--- src/rtl/oram_fetch_arbiter_if.sv ---
// Bundles the core fetch port, Wishbone slave port and OpenRAM macro pins of the fetch arbiter.
// The slave modport is the arbiter's view. The master modport is the view of the core, the Wishbone master and the macro.
interface oram_fetch_arbiter_if #(
   parameter int ADDR_W = 9
);
   logic              rom_req;
   logic [ADDR_W+1:0] rom_addr;
   logic              rom_valid;
   logic [7:0]        rom_data;

   logic              wbs_cyc_i;
   logic              wbs_stb_i;
   logic              wbs_we_i;
   logic [3:0]        wbs_sel_i;
   logic [31:0]       wbs_adr_i;
   logic [31:0]       wbs_dat_i;
   logic [31:0]       wbs_dat_o;
   logic              wbs_ack_o;

   logic              sram_csb;
   logic              sram_web;
   logic [3:0]        sram_wmask;
   logic [ADDR_W-1:0] sram_addr;
   logic [31:0]       sram_din;
   logic [31:0]       sram_dout;

   modport slave (
      input  rom_req, rom_addr,
      output rom_valid, rom_data,
      input  wbs_cyc_i, wbs_stb_i, wbs_we_i, wbs_sel_i, wbs_adr_i, wbs_dat_i,
      output wbs_dat_o, wbs_ack_o,
      output sram_csb, sram_web, sram_wmask, sram_addr, sram_din,
      input  sram_dout
   );

   modport master (
      output rom_req, rom_addr,
      input  rom_valid, rom_data,
      output wbs_cyc_i, wbs_stb_i, wbs_we_i, wbs_sel_i, wbs_adr_i, wbs_dat_i,
      input  wbs_dat_o, wbs_ack_o,
      input  sram_csb, sram_web, sram_wmask, sram_addr, sram_din,
      output sram_dout
   );
endinterface

--- src/rtl/oram_fetch_arbiter.sv ---
// Shares one 1RW SRAM between a buffered byte-wide core fetch port and a Wishbone loader.
// Latency: core hit 1, miss 3, WB write 2, WB read/out-of-window 2-3. WB waits at most STARVE_MAX core SRAM grants.
module oram_fetch_arbiter #(
   parameter int ADDR_W     = 9,
   parameter int STARVE_MAX = 4,
   parameter int WB_SEL_BIT = 16
) (
   input logic                 wb_clk_i,
   input logic                 wb_rst_ni,
   oram_fetch_arbiter_if.slave bus
);
   localparam int CW = $clog2(STARVE_MAX + 1);

   typedef enum logic [2:0] {
      IDLE, CORE_RD, CORE_CAP, WB_WR, WB_RD, WB_CAP, WB_ACK
   } state_t;

   state_t            r_state;
   logic              r_buf_valid;
   logic [ADDR_W-1:0] r_buf_addr;
   logic [31:0]       r_buf_data;
   logic [CW-1:0]     r_starve;
   logic [1:0]        r_core_lane;
   logic              r_wb_oow;
   logic              r_rom_valid;
   logic [7:0]        r_rom_data;
   logic [31:0]       r_dat_o;
   logic              r_ack;
   logic              r_csb;
   logic              r_web;
   logic [3:0]        r_wmask;
   logic [ADDR_W-1:0] r_addr;
   logic [31:0]       r_din;

   logic              w_wb_req;
   logic              w_win;
   logic [ADDR_W-1:0] w_rom_word;
   logic [ADDR_W-1:0] w_wb_word;
   logic              w_match;
   logic              w_hit;
   logic              w_miss;
   logic              w_starved;
   logic              w_unused;

   assign w_wb_req   = bus.wbs_cyc_i & bus.wbs_stb_i & ~r_ack;
   assign w_win      = bus.wbs_adr_i[WB_SEL_BIT];
   assign w_rom_word = bus.rom_addr[ADDR_W+1:2];
   assign w_wb_word  = bus.wbs_adr_i[ADDR_W+1:2];
   assign w_match    = r_buf_valid & (r_buf_addr == w_rom_word);
   // A request still held in its own rom_valid cycle must not be served twice.
   assign w_hit      = bus.rom_req & w_match & ~r_rom_valid;
   assign w_miss     = bus.rom_req & ~w_match;
   assign w_starved  = (r_starve == CW'(STARVE_MAX));
   assign w_unused   = &{1'b0, bus.wbs_adr_i, 1'b0};

   assign bus.rom_valid  = r_rom_valid;
   assign bus.rom_data   = r_rom_data;
   assign bus.wbs_dat_o  = r_dat_o;
   assign bus.wbs_ack_o  = r_ack;
   assign bus.sram_csb   = r_csb;
   assign bus.sram_web   = r_web;
   assign bus.sram_wmask = r_wmask;
   assign bus.sram_addr  = r_addr;
   assign bus.sram_din   = r_din;

   always_ff @(posedge wb_clk_i or negedge wb_rst_ni) begin
      if (!wb_rst_ni) begin
         r_state     <= IDLE;
         r_buf_valid <= 1'b0;
         r_buf_addr  <= '0;
         r_buf_data  <= '0;
         r_starve    <= '0;
         r_core_lane <= '0;
         r_wb_oow    <= 1'b0;
         r_rom_valid <= 1'b0;
         r_rom_data  <= '0;
         r_dat_o     <= '0;
         r_ack       <= 1'b0;
         r_csb       <= 1'b1;
         r_web       <= 1'b1;
         r_wmask     <= '0;
         r_addr      <= '0;
         r_din       <= '0;
      end else begin
         r_rom_valid <= 1'b0;
         r_ack       <= 1'b0;
         r_csb       <= 1'b1;
         r_web       <= 1'b1;
         r_wmask     <= '0;
         case (r_state)
            IDLE: begin
               if (w_hit) begin
                  r_rom_valid <= 1'b1;
                  r_rom_data  <= r_buf_data[{bus.rom_addr[1:0], 3'b000} +: 8];
               end
               if (w_wb_req && !w_win) begin
                  // Out-of-window accesses skip the SRAM and return zero.
                  r_wb_oow <= 1'b1;
                  r_state  <= WB_CAP;
               end else if (w_wb_req && (!w_miss || w_starved)) begin
                  r_wb_oow <= 1'b0;
                  r_starve <= '0;
                  r_csb    <= 1'b0;
                  r_addr   <= w_wb_word;
                  if (bus.wbs_we_i) begin
                     r_web   <= 1'b0;
                     r_wmask <= bus.wbs_sel_i;
                     r_din   <= bus.wbs_dat_i;
                     r_state <= WB_WR;
                  end else begin
                     r_state <= WB_RD;
                  end
               end else if (w_miss) begin
                  r_csb       <= 1'b0;
                  r_addr      <= w_rom_word;
                  r_core_lane <= bus.rom_addr[1:0];
                  r_state     <= CORE_RD;
                  if (w_wb_req && !w_starved) r_starve <= r_starve + CW'(1);
               end
            end
            CORE_RD: r_state <= CORE_CAP;
            CORE_CAP: begin
               r_buf_data  <= bus.sram_dout;
               r_buf_addr  <= r_addr;
               r_buf_valid <= 1'b1;
               r_rom_valid <= 1'b1;
               r_rom_data  <= bus.sram_dout[{r_core_lane, 3'b000} +: 8];
               r_state     <= IDLE;
            end
            WB_WR: begin
               if (r_addr == r_buf_addr) r_buf_valid <= 1'b0;
               r_ack   <= 1'b1;
               r_state <= WB_ACK;
            end
            WB_RD: r_state <= WB_CAP;
            WB_CAP: begin
               r_dat_o <= r_wb_oow ? 32'h0 : bus.sram_dout;
               r_ack   <= 1'b1;
               r_state <= WB_ACK;
            end
            WB_ACK:  r_state <= IDLE;
            default: r_state <= IDLE;
         endcase
      end
   end
endmodule

--- src/flat_wrapper.sv ---
// flat-port wrapper written by rule: the top's interface ports become plain ports
module oram_fetch_arbiter_flat 
#(
   parameter int ADDR_W     = 9,
   parameter int STARVE_MAX = 4,
   parameter int WB_SEL_BIT = 16
)
  (wb_clk_i, wb_rst_ni, bus_rom_req, bus_rom_addr, bus_rom_valid, bus_rom_data, bus_wbs_cyc_i, bus_wbs_stb_i, bus_wbs_we_i, bus_wbs_sel_i, bus_wbs_adr_i, bus_wbs_dat_i, bus_wbs_dat_o, bus_wbs_ack_o, bus_sram_csb, bus_sram_web, bus_sram_wmask, bus_sram_addr, bus_sram_din, bus_sram_dout);
  oram_fetch_arbiter_if #(.ADDR_W(ADDR_W)) bus_i ();
  input logic wb_clk_i;
  input logic wb_rst_ni;
  input wire logic [$bits(bus_i.rom_req)-1:0] bus_rom_req;
  input wire logic [$bits(bus_i.rom_addr)-1:0] bus_rom_addr;
  output wire logic [$bits(bus_i.rom_valid)-1:0] bus_rom_valid;
  output wire logic [$bits(bus_i.rom_data)-1:0] bus_rom_data;
  input wire logic [$bits(bus_i.wbs_cyc_i)-1:0] bus_wbs_cyc_i;
  input wire logic [$bits(bus_i.wbs_stb_i)-1:0] bus_wbs_stb_i;
  input wire logic [$bits(bus_i.wbs_we_i)-1:0] bus_wbs_we_i;
  input wire logic [$bits(bus_i.wbs_sel_i)-1:0] bus_wbs_sel_i;
  input wire logic [$bits(bus_i.wbs_adr_i)-1:0] bus_wbs_adr_i;
  input wire logic [$bits(bus_i.wbs_dat_i)-1:0] bus_wbs_dat_i;
  output wire logic [$bits(bus_i.wbs_dat_o)-1:0] bus_wbs_dat_o;
  output wire logic [$bits(bus_i.wbs_ack_o)-1:0] bus_wbs_ack_o;
  output wire logic [$bits(bus_i.sram_csb)-1:0] bus_sram_csb;
  output wire logic [$bits(bus_i.sram_web)-1:0] bus_sram_web;
  output wire logic [$bits(bus_i.sram_wmask)-1:0] bus_sram_wmask;
  output wire logic [$bits(bus_i.sram_addr)-1:0] bus_sram_addr;
  output wire logic [$bits(bus_i.sram_din)-1:0] bus_sram_din;
  input wire logic [$bits(bus_i.sram_dout)-1:0] bus_sram_dout;
  assign bus_i.rom_req = bus_rom_req;
  assign bus_i.rom_addr = bus_rom_addr;
  assign bus_rom_valid = bus_i.rom_valid;
  assign bus_rom_data = bus_i.rom_data;
  assign bus_i.wbs_cyc_i = bus_wbs_cyc_i;
  assign bus_i.wbs_stb_i = bus_wbs_stb_i;
  assign bus_i.wbs_we_i = bus_wbs_we_i;
  assign bus_i.wbs_sel_i = bus_wbs_sel_i;
  assign bus_i.wbs_adr_i = bus_wbs_adr_i;
  assign bus_i.wbs_dat_i = bus_wbs_dat_i;
  assign bus_wbs_dat_o = bus_i.wbs_dat_o;
  assign bus_wbs_ack_o = bus_i.wbs_ack_o;
  assign bus_sram_csb = bus_i.sram_csb;
  assign bus_sram_web = bus_i.sram_web;
  assign bus_sram_wmask = bus_i.sram_wmask;
  assign bus_sram_addr = bus_i.sram_addr;
  assign bus_sram_din = bus_i.sram_din;
  assign bus_i.sram_dout = bus_sram_dout;
  oram_fetch_arbiter #(.ADDR_W(ADDR_W), .STARVE_MAX(STARVE_MAX), .WB_SEL_BIT(WB_SEL_BIT)) u_core (.wb_clk_i(wb_clk_i), .wb_rst_ni(wb_rst_ni), .bus(bus_i));
endmodule
--- config.mk ---
export PLATFORM = ihp-sg13g2
export DESIGN_NAME = oram_fetch_arbiter_flat
export DESIGN_NICKNAME = d
export VERILOG_FILES = /design/src/rtl/oram_fetch_arbiter_if.sv /design/src/rtl/oram_fetch_arbiter.sv /design/src/flat_wrapper.sv
export SDC_FILE = /design/constraint.sdc
export NUM_CORES = 1
export LEC_CHECK = 0
export BUFFER_PORTS_ARGS = -buffer_cell sg13g2_buf_2
export CAP_MARGIN = 15
export CORE_MARGIN = 35
export CORE_UTILIZATION = 45
export DETAILED_ROUTE_END_ITERATION = 10
export PLACE_DENSITY = 0.75
export SYNTH_ARGS = -nofsm -noshare
export SYNTH_HDL_FRONTEND = slang
export SYNTH_SLANG_ARGS = --single-unit
export TNS_END_PERCENT = 5
--- constraint.sdc ---
create_clock -name wb_clk_i -period 1.3 [get_ports wb_clk_i]
set_input_delay 0.195 -clock wb_clk_i [delete_from_list [all_inputs] [get_ports wb_clk_i]]
set_output_delay 0.195 -clock wb_clk_i [all_outputs]
set_load 0.03 [all_outputs]
==> flow_summary.json, run 1 <==
{
  "outcome": "finished, violations left",
  "violations": "fanout limit, setup timing",
  "max_freq_mhz": 721,
  "h-tree-depth": 5,
  "setup_tns_ns": -1.58,
  "first_global_vias": 5319,
  "synth_ff_type": "dfrbpq_1",
  "nets": 954,
  "min_path_type": "primary input to flop",
  "drive_above_1_share_pct": 32.3,
  "clk_latency_ns": 0.37,
  "cp-end-kind": "flop",
  "worst_hold_slack_ns": 0.0207,
  "ys_seq_elements": 140,
  "setup-violations-final": 41,
  "synth_top_area_share_pct": 59.6,
  "p_per_area_nw_per_um2": 1260,
  "viasPerCell": 5.87,
  "num_rows": 41,
  "cp.arrival_ns": 1.63,
  "wl_metal2_microns": 15300,
  "place_ws_ns": -0.215,
  "startpoint_type": "flop",
  "fill_cells": 1115,
  "die_y_microns": 230,
  "syn_nets": 623,
  "grt_max_degree": 17,
  "total_power_mw": 20.2,
  "maxSlewViolCount": 0,
  "path_clk_slew_ns": 0.03,
  "cts_tree": "built",
  "wl_per_cell_microns": 34.2,
  "clk_path_buf_depth": 3,
  "period_minus_slack_ns": 1.39,
  "drv_fanout": 1,
  "place_area_sq_um": 13800,
  "syn_area_per_cell_sq_um": 22.7,
  "maxSlewHeadroom_pct": 88.5,
  "cts_sinks": 140,
  "port_buffers": 183,
  "area_growth_pct": 39.1,
  "cts_root_buffer": "buf_8",
  "power.leakage_nw": 703,
  "post-route-period-util_pct": 107,
  "core_area_sq_um": 24800,
  "fin_skew_ns": 0.00530,
  "irDropWorstVdd_v": 0.0114,
  "netlist_instances": 506,
  "yosysWarnings": 1,
  "diodes": 0,
  "yosysSeqAreaShare_pct": 59.6,
  "drc": 0,
  "wl_microns": 29000,
  "rsz0062_at_grt": "yes",
  "die_area_sq_um": 52900,
  "maxCapViolCount": 0,
  "worst_pin_slew_ns": 0.288,
  "fin_ws_ns": -0.0873,
  "start_util_pct": 46.4,
  "grt_first_pass_wirelength_microns": 41300,
  "pin_count": 206,
  "yosysUniqueCellTypes": 29,
  "final_antenna_net_count": 0,
  "yosysMostFrequentCell": "dfrbpq_1",
  "drt_pass1_iterations": 4,
  "syn_area_sq_um": 11500,
  "cp.required_ns": 1.54,
  "place.gp.congestion": 0.576,
  "hold_viol": 0,
  "multi_input_area_sq_um": 4320,
  "wl_metal4_microns": 685,
  "n_tap_cell": 0,
  "seqCellArea_sq_um": 6860,
  "cts_buffers": 49,
  "yosys.area.top_type": "dfrbpq_1",
  "grt.overflow.total": 0,
  "synth_commonest_cells": "140 x dfrbpq_1, 93 x mux2_1, 49 x o21ai_1, 46 x nand2_1, 43 x nand2b_1",
  "die_w_microns": 230,
  "grt_usage_pct": 7.08,
  "crit_type": "flop to flop",
  "antenna_found_initial": 0,
  "synth.top_cells.by_area": "dfrbpq_1 60%, mux2_1 15%, mux4_1 5.3%, o21ai_1 3.9%, nand2b_1 3.4%",
  "metal3_length_microns": 13000,
  "crit_path_max_fanout": 6,
  "drt_iter0_drc": 186,
  "post-dp-hpwl_microns": 22500,
  "dr_total_vias": 4970,
  "final_area_sq_um": 16000
}
-- flip-flops by register name, summed over array words and instances, names as in the netlist --
signal / count
u_core.r_state: 3
u_core.r_core_lane: 2
u_core.r_buf_valid: 1
u_core.bus.sram_web: 1
u_core.r_wb_oow: 1
u_core.bus.sram_din: 32
u_core.bus.sram_addr: 9
u_core.r_starve: 3
u_core.bus.sram_csb: 1
u_core.bus.wbs_ack_o: 1
u_core.bus.rom_valid: 1
u_core.r_buf_data: 32
u_core.bus.sram_wmask: 4
u_core.bus.wbs_dat_o: 32
u_core.r_buf_addr: 9
u_core.bus.rom_data: 8
-- layer usage --
layer,share of wire (%),track usage [%],vias up
Metal1,-,-,2571
Metal4,2.4,0.107,0
Metal2,53,17.0,2307
Metal5,0,0,-
Metal3,45,11.7,92
-- path summary, 6_finish.rpt --
path                                         start                  endpoint  slack [ns]  cells past startpoint
setup / recovery              u_core.r_buf_addr[5]    u_core.bus.sram_din[1]       -0.09                      9
hold reg to reg            u_core.bus.wbs_dat_o[4]   u_core.bus.wbs_dat_o[4]        0.28                      2
max in group asynchronous                wb_rst_ni      u_core.r_buf_data[4]        0.73                      3
hold / removal                   bus_sram_dout[27]  u_core.bus.wbs_dat_o[27]        0.02                      3
setup reg to reg              u_core.r_buf_addr[5]    u_core.bus.sram_din[1]       -0.09                      9
min in group asynchronous                wb_rst_ni  u_core.bus.wbs_dat_o[29]        0.20                      2
-- power by group --
| group | switching [mW] | internal (mW) |
|---|---|---|
| Clock | 1.57 | 3.67 |
| Sequential | 0.795 | 8.46 |
| Combinational | 2.91 | 2.82 |
| Total | 5.27 | 14.9 |
-- cell usage in the layout (no fill, tap or decap), types with 6 or more instances in the layout --
master         count
nand2_1           44
nor2b_1            8
buf_8             43
buf_1             67
a21oi_1           14
xnor2_1           10
o21ai_1           49
buf_4              6
mux2_1            93
buf_2            195
mux4_1            16
dlygate4sd3_1     33
nand2b_1          42
inv_1             20
dfrbpq_1         137
buf_16            18
-- worst max-delay path, stage by stage (launching register included) --
cell	delay [ns]
dfrbpq_2	0.19
xnor2_1	0.09
nand4_1	0.17
nor4_2	0.20
nor2_2	0.08
nor3_2	0.11
buf_8	0.12
buf_16	0.08
buf_1	0.07
mux2_1	0.16
-- layout make-up --
cell class                 count  area share [%]
sequential                   140            42.9
multi-input combinational    324            27.0
timing repair buffer         313            20.0
clock buffer                  49            9.40
clock inverter                12           0.408
inverter                       9           0.317
-- stage by stage --
stage | cells | util, %
floorplan | 506 | -
global placement | 751 | 55.7
detailed placement | 751 | 55.7
CTS | 834 | 63.7
global route | 847 | 64.6
finish | 847 | 64.6
-- kinds of logic (layout without fill, tap and decap cells) --
group,Yosys count,in the layout,share of synthesized area (%)
compound gates,66,66,5.31
flops,140,140,59.6
mux,109,109,20.0
xor+xnor,15,15,1.89
buf+inv,42,383,3.04
simple gates,134,134,10.2
-- what timing repair did --
action	CTS	global route
setup endpoints to repair	54	64
gates resized for setup	6	8
setup buffers	0	2
endpoints found under the hold margin	22	11
hold buffers	22	11
cloned	0	0
pin swaps	0	8
No activity file was read; power rests on OpenSTA's default activity.
==> inputs of run 2 (changes only) <==
Settings changed: CORE_MARGIN 35 to 20, PLACE_DENSITY 0.75 to 0.72, SETUP_SLACK_MARGIN set to 0.5.
Clock period 1.3 ns to 1.38 ns, I/O delays scaled along.
==> flow_summary.json, run 2 (synthesis results as in run 1) <==
{
  "setup_tns_ns": -0.197,
  "hold_path_end": "u_core.bus.wbs_dat_o[26]",
  "p_clk_share_pct": 23.0,
  "port_buffers": 183,
  "wl_per_cell_microns": 34.1,
  "n_tap_cell": 0,
  "drt_pass1_iterations": 4,
  "p_per_area_nw_per_um2": 1190,
  "drc": 0,
  "die_area_sq_um": 40000,
  "crit_family": "simple AND/OR/NAND/NOR gates",
  "path_clk_slew_ns": 0.03,
  "drv_fanout": 1,
  "drt_iter0_drc": 264,
  "wl_microns": 28700,
  "grt_first_pass_wirelength_microns": 41600,
  "cp-end-kind": "flop",
  "setup-violations-final": 20,
  "power_frac_seq_pct": 42.6,
  "die_w_microns": 200,
  "cp_slowest_cell": "nor4_2",
  "viasPerCell": 6.10,
  "worst_pin_slew_ns": 0.268,
  "post-route-period-util_pct": 102,
  "min_from": "bus_sram_dout[26]",
  "nets": 948,
  "maxCapViolCount": 0,
  "cts_tree": "built",
  "place.gp.congestion": 0.542,
  "cts_sinks": 140,
  "dr_total_vias": 5134,
  "cp_common_cell": "mux2_1",
  "irDropWorstVdd_v": 0.0129,
  "post-dp-hpwl_microns": 19600,
  "diodes": 0,
  "reg2reg_from": "u_core.r_buf_addr[3]",
  "clk_path_buf_depth": 3,
  "reg2reg_depth": 7,
  "maxSlewHeadroom_pct": 89.3,
  "outcome": "finished, violations left",
  "start_util_pct": 46.6,
  "rsz0062_at_grt": "yes",
  "crit_cells": 7,
  "violations": "fanout limit, setup timing",
  "dp_cells": 751,
  "area_growth_pct": 57.3,
  "fin_ws_ns": -0.0344,
  "hold_viol": 0,
  "p_switching_mw": 5.39,
  "final_common_cell": "buf_8",
  "cp.required_ns": 1.62,
  "crit_path_max_incr_delay_ns": 0.25,
  "cts_buffers": 49,
  "grt_usage_pct": 9.34,
  "whs_path_depth": 3,
  "final_antenna_net_count": 0,
  "die_y_microns": 200,
  "first_global_vias": 5333,
  "timing.rr.end": "u_core.bus.sram_addr[6]",
  "h-tree-depth": 5,
  "power.leakage_nw": 650,
  "drive_above_1_share_pct": 48.4,
  "r2r_slack_ns": -0.03,
  "fin_skew_ns": 0.0189,
  "worst_hold_slack_ns": 0.0301,
  "pin_count": 206,
  "maxSlewViolCount": 0,
  "core_area_sq_um": 24700,
  "most-common-layout-cells": "138 x buf_8, 109 x buf_2, 93 x mux2_1, 90 x dfrbpq_2",
  "crit_path_max_fanout": 7,
  "cell_internal_pwr_mw": 16.2,
  "min_path_type": "primary input to flop",
  "cp.arrival_ns": 1.65,
  "layout.cells.non_filler": 841,
  "period_minus_slack_ns": 1.41,
  "antenna_found_initial": 0,
  "path_buf_inv": 1,
  "cts_root_buffer": "buf_8",
  "grt.overflow.total": 0,
  "clk_latency_ns": 0.38,
  "max_freq_mhz": 707,
  "crit_type": "flop to flop",
  "switching_share_pct": 25.0,
  "fill_cells": 910,
  "num_rows": 41,
  "grt_max_degree": 17,
  "startpoint_type": "flop",
  "p_comb_share_pct": 34.5,
  "path_cells": "xnor2_1 > nand4_1 > nor4_2 > o21ai_1 > buf_4 > mux2_1 > mux2_1"
}
==> run 2: cell count changes in the layout (fill, tap and decap cells not counted), sizes merged <==
cell / before / now
dlygate4sd3: 33 / 21
buf: 329 / 335
==> run 2: layout make-up <==
type	count	area, sq um	area share, %
clock inverters	12	65.3	0.361
clock buffers	49	1500	8.31
repair buffers	307	5050	27.9
multi-input cells	324	4400	24.3
inverters	9	54.4	0.301
flip-flops and latches	140	7020	38.8
==> run 2: repair_timing <==
action	CTS	global route
resized for setup	331	39
endpoints found under the hold margin	4	17
gates cloned	0	0
hold buffers	4	17
setup buffers	4	4
pin swaps	49	39
setup endpoints to repair	226	219
==> run 2: per-layer routing <==
layer   share of wire, %  wire length, microns  GRT usage [%]
Metal2                59                 16900           25.6
Metal3                39                 11100           13.2
Metal4               2.3                   669              0
Metal5                 0                     0              0
==> run 2: worst max path at each step <==
stage	start	end	slack (ns)
floorplan	bus_rom_addr[5]	u_core.bus.sram_din[27]	0.02
global placement	bus_rom_addr[4]	u_core.bus.sram_din[9]	-0.05
detailed placement	bus_rom_addr[3]	u_core.bus.sram_addr[6]	-0.08
global route	u_core.r_buf_addr[0]	u_core.bus.sram_addr[6]	-0.12
CTS	u_core.r_buf_addr[1]	u_core.bus.sram_addr[2]	-0.007
finish	u_core.r_buf_addr[3]	u_core.bus.sram_addr[6]	-0.03
==> run 2: power by group through the flow <==
stage | sequential, mW | combinational, mW | clock, mW
2_1_floorplan | 9.43 | 2.58 | 0
3_3_place_gp | 8.66 | 5.03 | 0
3_5_place_dp | 8.73 | 5.13 | 0
4_1_cts | 9.10 | 7.20 | 4.96
5_1_grt | 9.32 | 7.84 | 5.19
6_report | 9.18 | 7.44 | 4.95
==> run 2: metrics by stage <==
stage / utilization (%) / instance area [sq um] / power [mW] / setup slack (ns)
6_report: 73.3 / 18100 / 21.6 / -0.0344
5_1_grt: 73.3 / 18100 / 22.3 / -0.115
4_1_cts: 71.4 / 17600 / 21.3 / -0.00744
3_5_place_dp: 55.6 / 13700 / 13.9 / -0.0782
3_3_place_gp: 55.6 / 13700 / 13.7 / -0.0475
2_1_floorplan: - / 11500 / 12.0 / 0.0169
==> run 2: worst register-to-register path: cells and delay by family, from the launching register on <==
kind / cells / stage delay (ns)
buf+inv: 1 / 0.14
xor+xnor: 1 / 0.09
compound gates: 1 / 0.18
flops: 1 / 0.19
simple gates: 2 / 0.42
mux: 2 / 0.27
==> inputs of run 3 (changes only) <==
Clock period 1.38 ns to 1.6 ns, I/O delays scaled along.
==> flow_summary.json, run 3 (synthesis results as in run 1) <==
{
  "violations": "fanout limit",
  "cp-end-kind": "flop",
  "p_per_area_nw_per_um2": 1050,
  "path_cells": "nand2b_1 > nor2_1 > buf_4 > buf_1 > mux2_1",
  "wl_microns": 24800,
  "crit_path_max_fanout": 8,
  "die_area_sq_um": 40000,
  "max_freq_mhz": 706,
  "grt.overflow.total": 0,
  "setup_tns_ns": 0,
  "outcome": "finished, violations left",
  "pin_count": 206,
  "crit_type": "flop to flop",
  "core_area_sq_um": 24700,
  "maxSlewHeadroom_pct": 88.0,
  "post-dp-hpwl_microns": 19300,
  "antenna_found_initial": 0,
  "place_ws_ns": -0.0144,
  "min_path_type": "primary input to flop",
  "worst_hold_slack_ns": 0.0543,
  "fin_skew_ns": 0.0179,
  "grt_max_degree": 17,
  "viasPerCell": 5.92,
  "cts_root_buffer": "buf_8",
  "rsz0062_at_grt": "yes",
  "fin_ws_ns": 0.183,
  "die_y_microns": 200,
  "setup-violations-final": 0,
  "power.leakage_nw": 715,
  "clk_latency_ns": 0.37,
  "first_global_vias": 5117,
  "wl_per_cell_microns": 30.8,
  "irDropWorstVdd_v": 0.0266,
  "cp_slowest_cell": "nor2_1",
  "final_common_cell": "buf_2",
  "num_rows": 41,
  "cts_tree": "built",
  "cts_sinks": 140,
  "total_power_mw": 16.1,
  "crit_path_max_incr_delay_ns": 0.28,
  "period_minus_slack_ns": 1.42,
  "final_antenna_net_count": 0,
  "drt_iter0_drc": 176,
  "path_clk_slew_ns": 0.02,
  "drc": 0,
  "die_w_microns": 200,
  "post-route-period-util_pct": 88.6,
  "nets": 913,
  "dr_total_vias": 4768,
  "cp.arrival_ns": 1.66,
  "grt_first_pass_wirelength_microns": 37200,
  "h-tree-depth": 5,
  "n_tap_cell": 0,
  "maxCapViolCount": 0,
  "maxSlewViolCount": 0,
  "most-common-layout-cells": "194 x buf_2, 134 x dfrbpq_1, 93 x mux2_1, 64 x buf_1, 49 x o21ai_1",
  "hold_viol": 0,
  "worst_pin_slew_ns": 0.300,
  "clk_path_buf_depth": 3,
  "drt_pass1_iterations": 4,
  "drv_fanout": 1,
  "place.gp.congestion": 0.543,
  "grt_usage_pct": 8.26,
  "diodes": 0,
  "cts_buffers": 49,
  "startpoint_type": "flop",
  "port_buffers": 183,
  "start_util_pct": 46.6,
  "cp.required_ns": 1.85,
  "area_growth_pct": 33.4,
  "drive_above_1_share_pct": 32.6,
  "fill_cells": 1196
}
run 3: critical path, delay by kind of cell, from the launching register on:
kind                   cells  cell delay [ns]
AND/OR/NAND/NOR            2             0.44
buffers and inverters      2             0.40
flip-flops                 1             0.24
multiplexers               1             0.21
run 3: power breakdown:
group          internal (mW)  switching (mW)  total [mW]
registers               6.88           0.645        7.52
logic                   2.16            2.22        4.38
clock network           2.98            1.25        4.23
total                   12.0            4.12        16.1
run 3: path summary, 6_finish.rpt:
kind | slack (ns) | start | to | depth (start not counted)
setup / recovery | 0.18 | u_core.r_state[2] | u_core.r_buf_data[7] | 5
min in group asynchronous | 0.29 | wb_rst_ni | u_core.bus.wbs_ack_o | 2
setup reg to reg | 0.18 | u_core.r_state[2] | u_core.r_buf_data[7] | 5
max in group asynchronous | 0.87 | wb_rst_ni | u_core.bus.sram_din[22] | 4
hold / removal | 0.05 | bus_wbs_dat_i[23] | u_core.bus.sram_din[23] | 2
hold reg to reg | 0.28 | u_core.bus.wbs_dat_o[31] | u_core.bus.wbs_dat_o[31] | 2
run 3: timing repair:
action	in CTS	in global routing
pin swaps	9	3
setup endpoints to repair	130	136
hold buffers	1	3
hold endpoints to repair	1	3
setup buffers	9	1
gates resized for setup	18	1
run 3: area by class of cell:
cell class / count / area, sq um / share of cell area (%)
sequential: 140 / 6870 / 44.8
multi-input combinational: 324 / 4300 / 28.0
timing repair buffer: 272 / 2560 / 16.7
clock buffer: 49 / 1500 / 9.80
clock inverter: 12 / 65.3 / 0.426
inverter: 9 / 49.0 / 0.319
run 3: per-stage QoR:
| step | area, sq um | util (%) | instances |
|---|---|---|---|
| 6_report | 15300 | 62.1 | 806 |
| 5_1_grt | 15300 | 62.1 | 806 |
| 4_1_cts | 15300 | 61.8 | 802 |
| 3_5_place_dp | 13500 | 54.6 | 731 |
| 3_3_place_gp | 13500 | 54.6 | 731 |
| 2_1_floorplan | 11500 | - | 506 |
run 3: routing by layer:
metal   up-vias  routed length [microns]  GRT usage [%]
Metal5        -                        0              0
Metal4        0                      518              0
Metal3       82                    10100           12.5
Metal2     2189                    14200           21.5
Metal1     2497                        -              -
